File: src/rtl/mul_seq_ctrl.sv
// Sequential signed 16x16 multiplier engine: fetches operand pairs from a byte memory,
// multiplies them with a 16-cycle shift-add loop and writes 32-bit big-endian products back.
module mul_seq_ctrl #(
    parameter int NUM_PAIRS = 16,
    parameter int OPND_BASE = 0,
    parameter int PROD_BASE = 64
) (
    input  logic       clk,
    input  logic       reset,
    input  logic       req,
    output logic       done,
    output logic       busy,
    output logic [7:0] mem_addr,
    input  logic [7:0] mem_rd_data,
    output logic       mem_wr_en,
    output logic [7:0] mem_wr_data
);

    typedef enum logic [2:0] {
        S_IDLE,
        S_READ,
        S_MUL,
        S_WRITE,
        S_DONE
    } state_t;

    localparam logic [3:0] J_LAST = 4'(NUM_PAIRS - 1);
    localparam logic [7:0] OPND_B = 8'(OPND_BASE);
    localparam logic [7:0] PROD_B = 8'(PROD_BASE);

    state_t              state_q, state_d;
    logic [3:0]          j_q, j_d;
    logic [3:0]          cnt_q, cnt_d;
    logic signed [15:0]  mplier_q, mplier_d;
    logic signed [31:0]  mcand_q, mcand_d;
    logic signed [31:0]  prod_q, prod_d;
    logic                done_q, done_d;
    logic                busy_q, busy_d;
    logic [7:0]          mem_addr_q, mem_addr_d;
    logic                mem_wr_en_q, mem_wr_en_d;
    logic [7:0]          mem_wr_data_q, mem_wr_data_d;
    logic [7:0]          pair_off;

    always_comb begin
        state_d  = state_q;
        j_d      = j_q;
        cnt_d    = cnt_q;
        mplier_d = mplier_q;
        mcand_d  = mcand_q;
        prod_d   = prod_q;

        unique case (state_q)
            S_IDLE: begin
                if (req) begin
                    state_d = S_READ;
                    j_d     = 4'd0;
                    cnt_d   = 4'd0;
                end
            end
            S_READ: begin
                // Multiplier A is kept raw; multiplicand B is sign-extended to 32 bits.
                unique case (cnt_q[1:0])
                    2'd0: mplier_d[15:8] = mem_rd_data;
                    2'd1: mplier_d[7:0]  = mem_rd_data;
                    2'd2: mcand_d = {{16{mem_rd_data[7]}}, mem_rd_data, 8'h00};
                    default: mcand_d[7:0] = mem_rd_data;
                endcase
                if (cnt_q[1:0] == 2'd3) begin
                    state_d = S_MUL;
                    cnt_d   = 4'd0;
                    prod_d  = '0;
                end else begin
                    cnt_d = cnt_q + 4'd1;
                end
            end
            S_MUL: begin
                // Bit 15 of A carries weight -2^15, so its partial product is subtracted.
                if (mplier_q[0]) begin
                    prod_d = (cnt_q == 4'd15) ? prod_q - mcand_q : prod_q + mcand_q;
                end
                mcand_d  = mcand_q <<< 1;
                mplier_d = mplier_q >>> 1;
                if (cnt_q == 4'd15) begin
                    state_d = S_WRITE;
                    cnt_d   = 4'd0;
                end else begin
                    cnt_d = cnt_q + 4'd1;
                end
            end
            S_WRITE: begin
                if (cnt_q[1:0] == 2'd3) begin
                    cnt_d = 4'd0;
                    if (j_q == J_LAST) begin
                        state_d = S_DONE;
                    end else begin
                        state_d = S_READ;
                        j_d     = j_q + 4'd1;
                    end
                end else begin
                    cnt_d = cnt_q + 4'd1;
                end
            end
            default: begin
                if (!req) begin
                    state_d = S_IDLE;
                end
            end
        endcase
    end

    // Outputs are registered, so they are derived from the next-state values.
    always_comb begin
        pair_off      = {2'b00, j_d, 2'b00};
        busy_d        = (state_d == S_READ) || (state_d == S_MUL) || (state_d == S_WRITE);
        done_d        = (state_d == S_DONE);
        mem_wr_en_d   = (state_d == S_WRITE);
        mem_addr_d    = 8'h00;
        mem_wr_data_d = 8'h00;
        unique case (state_d)
            S_READ:  mem_addr_d = OPND_B + pair_off + {6'b0, cnt_d[1:0]};
            S_MUL:   mem_addr_d = OPND_B + pair_off;
            S_WRITE: begin
                mem_addr_d = PROD_B + pair_off + {6'b0, cnt_d[1:0]};
                unique case (cnt_d[1:0])
                    2'd0:    mem_wr_data_d = prod_d[31:24];
                    2'd1:    mem_wr_data_d = prod_d[23:16];
                    2'd2:    mem_wr_data_d = prod_d[15:8];
                    default: mem_wr_data_d = prod_d[7:0];
                endcase
            end
            default: mem_addr_d = 8'h00;
        endcase
    end

    always_ff @(posedge clk) begin
        if (reset) begin
            state_q       <= S_IDLE;
            j_q           <= '0;
            cnt_q         <= '0;
            mplier_q      <= '0;
            mcand_q       <= '0;
            prod_q        <= '0;
            done_q        <= 1'b0;
            busy_q        <= 1'b0;
            mem_addr_q    <= '0;
            mem_wr_en_q   <= 1'b0;
            mem_wr_data_q <= '0;
        end else begin
            state_q       <= state_d;
            j_q           <= j_d;
            cnt_q         <= cnt_d;
            mplier_q      <= mplier_d;
            mcand_q       <= mcand_d;
            prod_q        <= prod_d;
            done_q        <= done_d;
            busy_q        <= busy_d;
            mem_addr_q    <= mem_addr_d;
            mem_wr_en_q   <= mem_wr_en_d;
            mem_wr_data_q <= mem_wr_data_d;
        end
    end

    assign done        = done_q;
    assign busy        = busy_q;
    assign mem_addr    = mem_addr_q;
    assign mem_wr_en   = mem_wr_en_q;
    assign mem_wr_data = mem_wr_data_q;

endmodule

File: config.mk
export PLATFORM = ihp-sg13g2
export DESIGN_NAME = mul_seq_ctrl
export DESIGN_NICKNAME = d
export VERILOG_FILES = /design/src/rtl/mul_seq_ctrl.sv
export SDC_FILE = /design/constraint.sdc
export NUM_CORES = 1
export LEC_CHECK = 0
export BUFFER_PORTS_ARGS = -buffer_cell sg13g2_buf_2
export CORE_UTILIZATION = 50
export DETAILED_ROUTE_END_ITERATION = 10
export GPL_ROUTABILITY_DRIVEN = 0
export PLACE_DENSITY = 0.77
export SLEW_MARGIN = 20
export SYNTH_ARGS = -nofsm -noshare
export SYNTH_HDL_FRONTEND = slang
export SYNTH_SLANG_ARGS = --single-unit
File: constraint.sdc
create_clock -name clk -period 6.5 [get_ports clk]
set_clock_uncertainty 0.15 [all_clocks]
set_input_delay 0.975 -clock clk [delete_from_list [all_inputs] [get_ports clk]]
set_output_delay 0.975 -clock clk [all_outputs]
set_load 0.01 [all_outputs]
Word level (Yosys, flattened, before mapping)
Index checks and enable logic that the tools add are counted.
{"block": "word_totals", "regBits": 110, "input_bits": 11, "out_inout_bits": 19, "elab_cells": 86}
{"block": "classes", "n_addsub": 7, "eq_ne": 19, "mux": 27, "n_bitwise": 2, "reduce_logical": 16}
{"operator": "$pmux 32 s2", "n": 2}
{"operator": "$mux 32", "n": 3}
{"operator": "$pmux 8 s3", "n": 2}
{"operator": "$add 32x32->32", "n": 1}
{"operator": "$pmux 16 s2", "n": 1}
{"operator": "$sub 32x32->32", "n": 1}
{"operator": "$mux 24", "n": 1}
{"operator": "$mux 4", "n": 6}
{"operator": "$mux 3", "n": 6}
{"operator": "$mux 8", "n": 2}
{"operator": "$pmux 8 s2", "n": 1}
{"operator": "$eq 3x2->1 const B", "n": 4}
{"operator": "$pmux 3 s4", "n": 1}
{"operator": "$pmux 4 s3", "n": 1}
{"operator": "$reduce_and 2->1", "n": 5}
{"operator": "$add 4x1->4 const B", "n": 2}
{"operator": "$add 7x6->8 const A", "n": 1}
{"operator": "$add 8x2->8", "n": 1}
{"operator": "$eq 4x4->1 const B", "n": 2}
{"operator": "$pmux 4 s2", "n": 1}
{"operator": "$add 6x2->7", "n": 1}
{"operator": "$eq 2x2->1 const B", "n": 3}
{"operator": "$eq 3x1->1 const B", "n": 2}
{"operator": "$ne 2x1->1 const B", "n": 3}
{"operator": "other kinds (11)", "n": 18}

Logic depth before layout (Yosys ltp)
Gate-level depths: netlist (run 1).
{"block": "depth", "depth_word": 7, "ltp_mapped": 24, "ltp_nobuf": 18}

Worst setup path after synthesis (run 1)
No wires, ideal clock.
{"block": "synth_timing", "kind": "reg2reg", "startpoint": "reg mcand_q[0]", "endpoint": "reg mem_wr_data_q[4], in the netlist mem_wr_data[4]", "arrival_ns": 2.713, "required_ns": 6.222, "path_slack_ns": 3.509, "path_stages_with_launch": 21, "n_path_buf": 2, "path_cell_list": "dfrbpq_1 > buf_8 > or4_1 > buf_4 > nor3_2 > a21oi_2 > xnor2_1 > a221oi_1 > nand2b_1 > a221oi_1 > nor4_2 > o21ai_1 > nand3_1 > a21o_1 > a221oi_1 > a221oi_1 > o21ai_1 > a21oi_1 > o21ai_1 > mux2_1 > o21ai_1"}
{"block": "synth_via", "elab_chain_len": 5, "elab_cells_between_ends": 6, "classes_between": "add/sub (2); mux (4)"}
{"item": "from (decl)", "line": "35", "text": "logic signed [31:0] mcand_q, mcand_d;"}
{"item": "from (signal assigned)", "line": "153", "text": "mcand_q <= mcand_d;"}
{"item": "$add 32x32->32 or $sub 32x32->32 (tied branches)", "line": "79", "text": "prod_d = (cnt_q == 4'd15) ? prod_q - mcand_q : prod_q + mcand_q;"}
{"item": "$mux 32 *", "line": "79"}
{"item": "$mux 32 *", "line": "78", "text": "if (mplier_q[0]) begin"}
{"item": "$pmux 32 s2 *", "line": "52", "text": "unique case (state_q)"}
{"item": "$pmux 8 s3 *", "line": "124", "text": "unique case (cnt_d[1:0])"}
{"item": "to (signal assigned)", "line": "159", "text": "mem_wr_data_q <= mem_wr_data_d;"}
{"item": "to (decl)", "line": "41", "text": "logic [7:0] mem_wr_data_q, mem_wr_data_d;"}
Mark *: on every way between the ends. The rest lies on a longest branch, timed or not.
A chain may end at the register's enable or synchronous reset.

Final worst setup path (run 1)
{"block": "layout_timing", "startpoint": "reg cnt_q[3]", "endpoint": "reg mem_wr_data_q[7], in the netlist mem_wr_data[7]"}
{"block": "layout_via", "elab_chain_len": 6, "elab_cells_between_ends": 15, "classes_between": "eq/ne (4); mux (8); bitwise (1); reduce/logical (2)"}
{"item": "from (decl)", "line": "33", "text": "logic [3:0] cnt_q, cnt_d;"}
{"item": "from (signal assigned)", "line": "151", "text": "cnt_q <= cnt_d;"}
{"item": "$eq 4x4->1 *", "line": "79, 83"}
{"item": "$mux 3", "line": "83", "text": "if (cnt_q == 4'd15) begin"}
{"item": "$pmux 3 s4", "line": "52"}
{"item": "$eq 3x2->1", "line": "119", "text": "unique case (state_d)"}
{"item": "$not 1->1 (no line)"}
{"item": "$reduce_or 2->1 (no line)"}
Marks and branches as above.

==> qor.csv, run 1 <==
stage,metric,value,unit
outcome,status,"complete, but fails checks",
outcome,failing checks,fanout limit,
setup_path,CP bufs+invs,6,
floorplan,Initial Util,0.509,
layout,filler instances,1907,
setup_path,r2r setup slk,2620,ps
floorplan,die width,219,um
power_and_ir_drop,Max rail drop VDD,0.00707,V
route,routed len/inst,24.2,um
route,Post-DRT Antenna Nets,0,
route,DRC viols,0,
floorplan,Core Area,33400,um^2
sta,Setup-failing EPs final,0,
clock_network,clk sinks,109,
layout,Multi-input gate area,10200,um^2
clock_network,post_cts resized,0,
worst_hold_path,hold endpoint,mplier_q[15],
setup_path,CP required,6530,ps
sta,period utilization,0.597,
power_and_ir_drop,Pwr per Cell Area,91.8,nW/um^2
synth,Mapped Cells,1333,
clock_network,CTS Buffer Depth,2,
route,DR vias,9396,
layout,area grow syn2layout,8.81,%
setup_path,Crit path top cell by count,buf_1,
setup_path,CP top delay family,compound AO/OA/AOI/OAI gates,
worst_hold_path,Hold Crit Start,mplier_q[15],
global_route,first-pass GRT wire length,56.9,mm
setup_path,CP Max Fanout,8,
sta,unrepaired setup endpoints after global routing,false,
sta,TNS Setup,0,ps
floorplan,Die Y,219,um
synth,Yosys cell types,36,
global_route,vias in the first global route,9023,
setup_path,CP endpoint kind,flop,
layout,Final Non-Filler Cells,1461,
global_route,grt total ovfl,0,
route,WL final,35.3,mm
synth,mux cell area share after synthesis,0.0194,
worst_hold_path,Min-Delay Path Class,flop to flop,
synth,Post-Syn Area,17000,um^2
clock_network,clock insertion delay at the later pin of the skew report,310,ps
clock_network,Root Buffer,buf_8,
layout,FF/Latch Area,5340,um^2
setup_path,R2R Path Start,cnt_q[3],
synth,post-synthesis compound-gate area fraction,0.222,
route,Pre-antenna DRT Iters,5,
synth,post-synthesis xor/xnor area fraction,0.0667,
route,DR iter-0 viols,524,
layout,final cell utilization of the core,0.554,
synth,largest family of logic cells by synthesized area,simple AND/OR/NAND/NOR gates,
floorplan,die area,48100,um^2
global_route,pin count of the biggest net entering global routing,17,
sta,final hold violations,0,
sta,worst slew pin tran,430,ps
worst_hold_path,Worst Hold Path Cells,2,
power_and_ir_drop,static leakage,1010,nW
placed_design,Detail Placement HPWL,27.8,mm
synth,synth warn,1,
floorplan,num rows,48,
clock_network,Clock transition at path regs,30,ps
clock_network,H-tree depth,4,
global_route,initial antenna violation count,0,
placed_design,Placed Cells,1441,
placed_design,PortBufs,28,
floorplan,I/O pin cnt,30,
layout,final net count,1471,
synth,simple-gate share of the synthesized area,0.293,
sta,Pins Over Slew Limit,0,
sta,fin crit period,3880,ps
job,Max-Cap Viols,0,
layout,antenna cells,0,
sta,Max Clk Rate,258,MHz
setup_path,CP max-delay cell,nand4_1,
sta,max-fanout violation count,1,
synth,synthesized area per cell,12.7,um^2
setup_path,crit path kind,flop to flop,
layout,share of layout cells above drive strength 1,0.0370,
setup_path,critical path arrival,3910,ps
route,vias per cell,6.43,
power_and_ir_drop,Pwr Total,1.70,mW
global_route,GRT Overall Usage,0.0997,
clock_network,CTS buffer count,17,
clock_network,# Post-CTS Setup Buffers,0,
setup_path,FF-to-FF path depth,22,
clock_network,CTS tree,built,
setup_path,Worst setup SP type,flop,
setup_path,reg-to-reg endpoint,mem_wr_data[7],
floorplan,tap cells,0,
sta,Worst slew margin,0.828,
synth,"flops & latches, synth",109,
clock_network,hold buffers post-CTS,0,
synth,"Seq/Total Area, Yosys",0.315,
setup_path,CP max stage delay,290,ps
setup_path,crit-path cells,"nand4_1, buf_1, buf_1, buf_1, buf_1, buf_1, buf_1, and3_1, o21ai_1, a21oi_1, a221oi_1, a21o_1, a22oi_1, or4_1, mux2_1, o21ai_1, nand3_1, xnor2_1, a21oi_1, a21o_1, a21oi_1, o21ai_1",
-- kinds of logic (layout without fill, tap and decap cells) --
logic type | count (synthesis) | after routing
muxes | 17 | 17
other | 2 | 110
AOI/OAI and AO/OA | 372 | 372
xor gates and xnor gates | 78 | 78
DFF | 109 | 109
and+or+nand+nor | 564 | 564
buffers and inverters | 191 | 211
-- worst max-delay path by stage --
| stage | start | end | depth (start not counted) |
|---|---|---|---|
| after global placement | cnt_q[3] | mem_wr_data[7] | 22 |
| after CTS | cnt_q[3] | mem_wr_data[7] | 22 |
| final | cnt_q[3] | mem_wr_data[7] | 22 |
| after detailed placement | cnt_q[3] | mem_wr_data[7] | 22 |
| after floorplan | mcand_q[0] | mem_wr_data[4] | 20 |
| after global routing | cnt_q[3] | mem_wr_data[7] | 22 |
-- where the power goes --
part           total [mW]  internal [mW]  switching, mW
combinational       0.205         0.0809          0.124
clock               0.571          0.370          0.200
sequential          0.919          0.916        0.00282
-- placed cells by master (no fill, tap or decap), types with 18 or more instances in the layout --
| master | n |
|---|---|
| and2_1 | 54 |
| xor2_1 | 25 |
| a22oi_1 | 41 |
| a21o_1 | 36 |
| o21ai_1 | 118 |
| nor2b_1 | 24 |
| nand2_1 | 115 |
| tiehi | 109 |
| nand3_1 | 42 |
| buf_2 | 28 |
| dfrbpq_1 | 109 |
| a21oi_1 | 141 |
| nor3_1 | 59 |
| nand2b_1 | 23 |
| nor2_1 | 142 |
| or2_1 | 18 |
| inv_1 | 50 |
| a221oi_1 | 35 |
| xnor2_1 | 53 |
| buf_1 | 116 |
| nand4_1 | 18 |
-- worst register-to-register path: stages, from the launching register on --
cell and delay, ps:
dfrbpq_1 240, nand4_1 290, buf_1 220, buf_1 170
buf_1 170, buf_1 170, buf_1 170, buf_1 170
and3_1 120, o21ai_1 100, a21oi_1 210, a221oi_1 240
a21o_1 170, a22oi_1 60, or4_1 270, mux2_1 150
o21ai_1 90, nand3_1 90, xnor2_1 120, a21oi_1 80
a21o_1 130, a21oi_1 100, o21ai_1 80
-- through the flow --
step,hold slack (ps),cell area [um^2],setup WS (ps)
finish,155,18500,2620
global route,183,18500,2370
CTS,161,18500,2700
detailed placement,152,17700,2730
global placement,145,17700,2840
floorplan,130,17800,3510
-- routing by layer --
metal   global-route usage  vias to the layer above  share of wire  routed length [um]
Metal1                   -                     4830              -                   -
Metal3               0.151                      341           0.43               15100
Metal4             0.00558                        6          0.061                2150
Metal5                   0                        -         0.0016                  57
Metal2               0.253                     4219           0.51               18000
-- final cells by class --
type                            instances  area share
Multi-Input combinational cell       1031       0.553
Clock buffer                           17      0.0406
Sequential cell                       109       0.289
Timing Repair Buffer                  144      0.0594
Clock inverter                          3    0.000884
Inverter                               47      0.0139
Tie cell                              110      0.0432
-- synth_stat cells (all sizes together) --
master  number  area, um^2
nand3b      14         178
nor2       144        1050
tielo        1        7.26
or3          8         102
xor2        25         363
a22oi       41         445
inv         47         256
a21oi      142        1290
dfrbpq     109        5340
nand2b      23         209
nand3       42         381
xnor2       53         769
mux2        16         290
or2         18         163
mux4         1        38.1
o21ai      118        1070
and3        12         152
a21o        36         457
nand2      115         835
and4         8         116
nor3        61         568
and2        54         490
nand4       18         196
buf        144        1150
nor2b       24         218
or4          5        72.6
a221oi      35         508
nor4        18         240
tiehi        1        7.26
-- flip-flops by register name (all words and copies together) (netlist names) --
| signal | cells |
|---|---|
| mcand_q | 32 |
| prod_q | 32 |
| mplier_q | 16 |
| mem_wr_data | 8 |
| mem_addr | 7 |
| cnt_q | 4 |
| j_q | 4 |
| state_q | 3 |
| busy | 1 |
| done | 1 |
| mem_wr_en | 1 |
Note: power is estimated with default switching activity, not from simulation.
==> run 2: changes to the inputs <==
- clock period: 6.5 -> 3.72 ns (I/O delays scaled with it)
==> qor.csv, run 2 (synthesized netlist as in run 1, its figures left out) <==
stage,metric,value,unit
route,routed len/inst,24.5,um
floorplan,num rows,48,
global_route,grt total ovfl,0,
sta,unrepaired setup endpoints after global routing,true,
job,Max-Cap Viols,0,
setup_path,critical path arrival,3580,ps
layout,final cell utilization of the core,0.560,
setup_path,Worst setup SP type,flop,
route,vias per cell,6.40,
power_and_ir_drop,Pwr Total,2.98,mW
floorplan,Initial Util,0.509,
clock_network,clock insertion delay at the later pin of the skew report,310,ps
global_route,vias in the first global route,9118,
layout,"commonest non-fill, non-tap cell in the layout",nor2_1,
global_route,initial antenna violation count,0,
setup_path,crit path kind,flop to flop,
sta,period utilization,0.959,
outcome,failing checks,fanout limit,
floorplan,die width,219,um
route,DR vias,9505,
placed_design,PortBufs,28,
clock_network,CTS tree,built,
sta,worst slew pin tran,383,ps
clock_network,clk sinks,109,
clock_network,CTS Buffer Depth,2,
setup_path,R2R Path Start,mcand_q[1],
placed_design,Placed Cells,1450,
sta,Worst slew margin,0.847,
sta,Setup-failing EPs final,0,
clock_network,Clock transition at path regs,30,ps
route,DR iter-0 viols,604,
route,WL final,36.4,mm
layout,share of layout cells above drive strength 1,0.0438,
layout,filler instances,1901,
sta,TNS Setup,0,ps
power_and_ir_drop,static leakage,1000,nW
sta,Max Clk Rate,280,MHz
layout,most frequent cells in the layout,"142 x nor2_1, 141 x a21oi_1, 131 x buf_1",
clock_network,Root Buffer,buf_8,
placed_design,Detail Placement HPWL,28.5,mm
clock_network,hold buffers post-CTS,0,
layout,antenna cells,0,
power_and_ir_drop,Max rail drop VDD,0.00490,V
power_and_ir_drop,Pwr per Cell Area,160,nW/um^2
clock_network,H-tree depth,4,
sta,max-fanout violation count,1,
setup_path,Setup crit start,mcand_q[1],
layout,Largest regs,"mcand_q (32), prod_q (32), mplier_q (16)",
global_route,Metal2 Track Usage GR,0.254,
setup_path,CP endpoint kind,flop,
layout,final net count,1495,
worst_hold_path,Min-Delay Path Class,flop to flop,
floorplan,die area,48100,um^2
route,Pre-antenna DRT Iters,8,
global_route,GRT Overall Usage,0.100,
worst_hold_path,Hold Crit Start,mplier_q[15],
layout,Final Non-Filler Cells,1485,
floorplan,Core Area,33400,um^2
clock_network,CTS buffer count,17,
global_route,busiest grt layer,Metal2,
global_route,grt Metal3 use,0.153,
sta,fin crit period,3570,ps
setup_path,CP required,3740,ps
floorplan,Die Y,219,um
global_route,pin count of the biggest net entering global routing,17,
floorplan,I/O pin cnt,30,
layout,area grow syn2layout,9.99,%
floorplan,tap cells,0,
global_route,first-pass GRT wire length,57.7,mm
sta,Pins Over Slew Limit,0,
route,DRC viols,0,
setup_path,CP Max Fanout,7,
route,Post-DRT Antenna Nets,0,
outcome,status,"complete, but fails checks",
global_route,grt Metal4 use,0.00549,
sta,final hold violations,0,
==> run 2: cell count changes in the layout (fill, tap and decap cells not counted), sizes merged <==
cell,change
buf,+24
==> run 2: layer usage <==
layer | vias to the layer above | routed length [um]
Metal1 | 4879 | -
Metal2 | 4271 | 18900
Metal3 | 351 | 15600
Metal4 | 4 | 1920
Metal5 | - | 12
==> run 2: report_power, final <==
part / switching [mW] / internal [mW]
sequential: 0.00514 / 1.60
clock: 0.358 / 0.647
combinational: 0.225 / 0.147
==> run 2: stage by stage <==
step	instance area [um^2]	hold slack, ps	setup WS [ps]
final	18700	157	152
after global routing	18700	181	-70.6
after CTS	18500	162	13.1
after detailed placement	17800	152	38.4
after global placement	17800	145	239
after floorplan	17800	130	729
==> run 2: worst paths after layout <==
check	to	slack (ps)	depth (start not counted)
max reg2reg	mem_wr_data[4]	150	21
max	mem_wr_data[4]	150	21
min	mplier_q[15]	160	2
min reg2reg	mplier_q[15]	160	2
==> run 2: worst max-delay path: stages, from the launching register on <==
cell	delay (ps)
dfrbpq_1	230
or4_1	300
nor3_2	160
buf_1	160
a21oi_2	90
xnor2_1	190
a221oi_1	170
buf_2	120
nand2b_1	70
a221oi_1	200
nor4_2	110
o21ai_1	130
nand3_1	160
a21o_1	160
a221oi_1	150
buf_2	130
a221oi_1	50
o21ai_1	150
a21oi_1	90
o21ai_1	130
mux2_1	200
o21ai_1	120
==> run 2: area by class of cell <==
cell class	count	area, um^2	share of cell area
Inverter	47	256	0.0137
Multi-Input combinational cell	1031	10200	0.547
Clock inverter	3	16.3	0.000875
Timing Repair Buffer	168	1290	0.0689
Clock buffer	17	749	0.0402
Tie cell	110	798	0.0428
Sequential cell	109	5340	0.286
==> run 2: what timing repair did <==
action	4_1_cts	5_1_grt
setup endpoints to repair	0	6
gates resized for setup	0	2
setup buffers	0	15
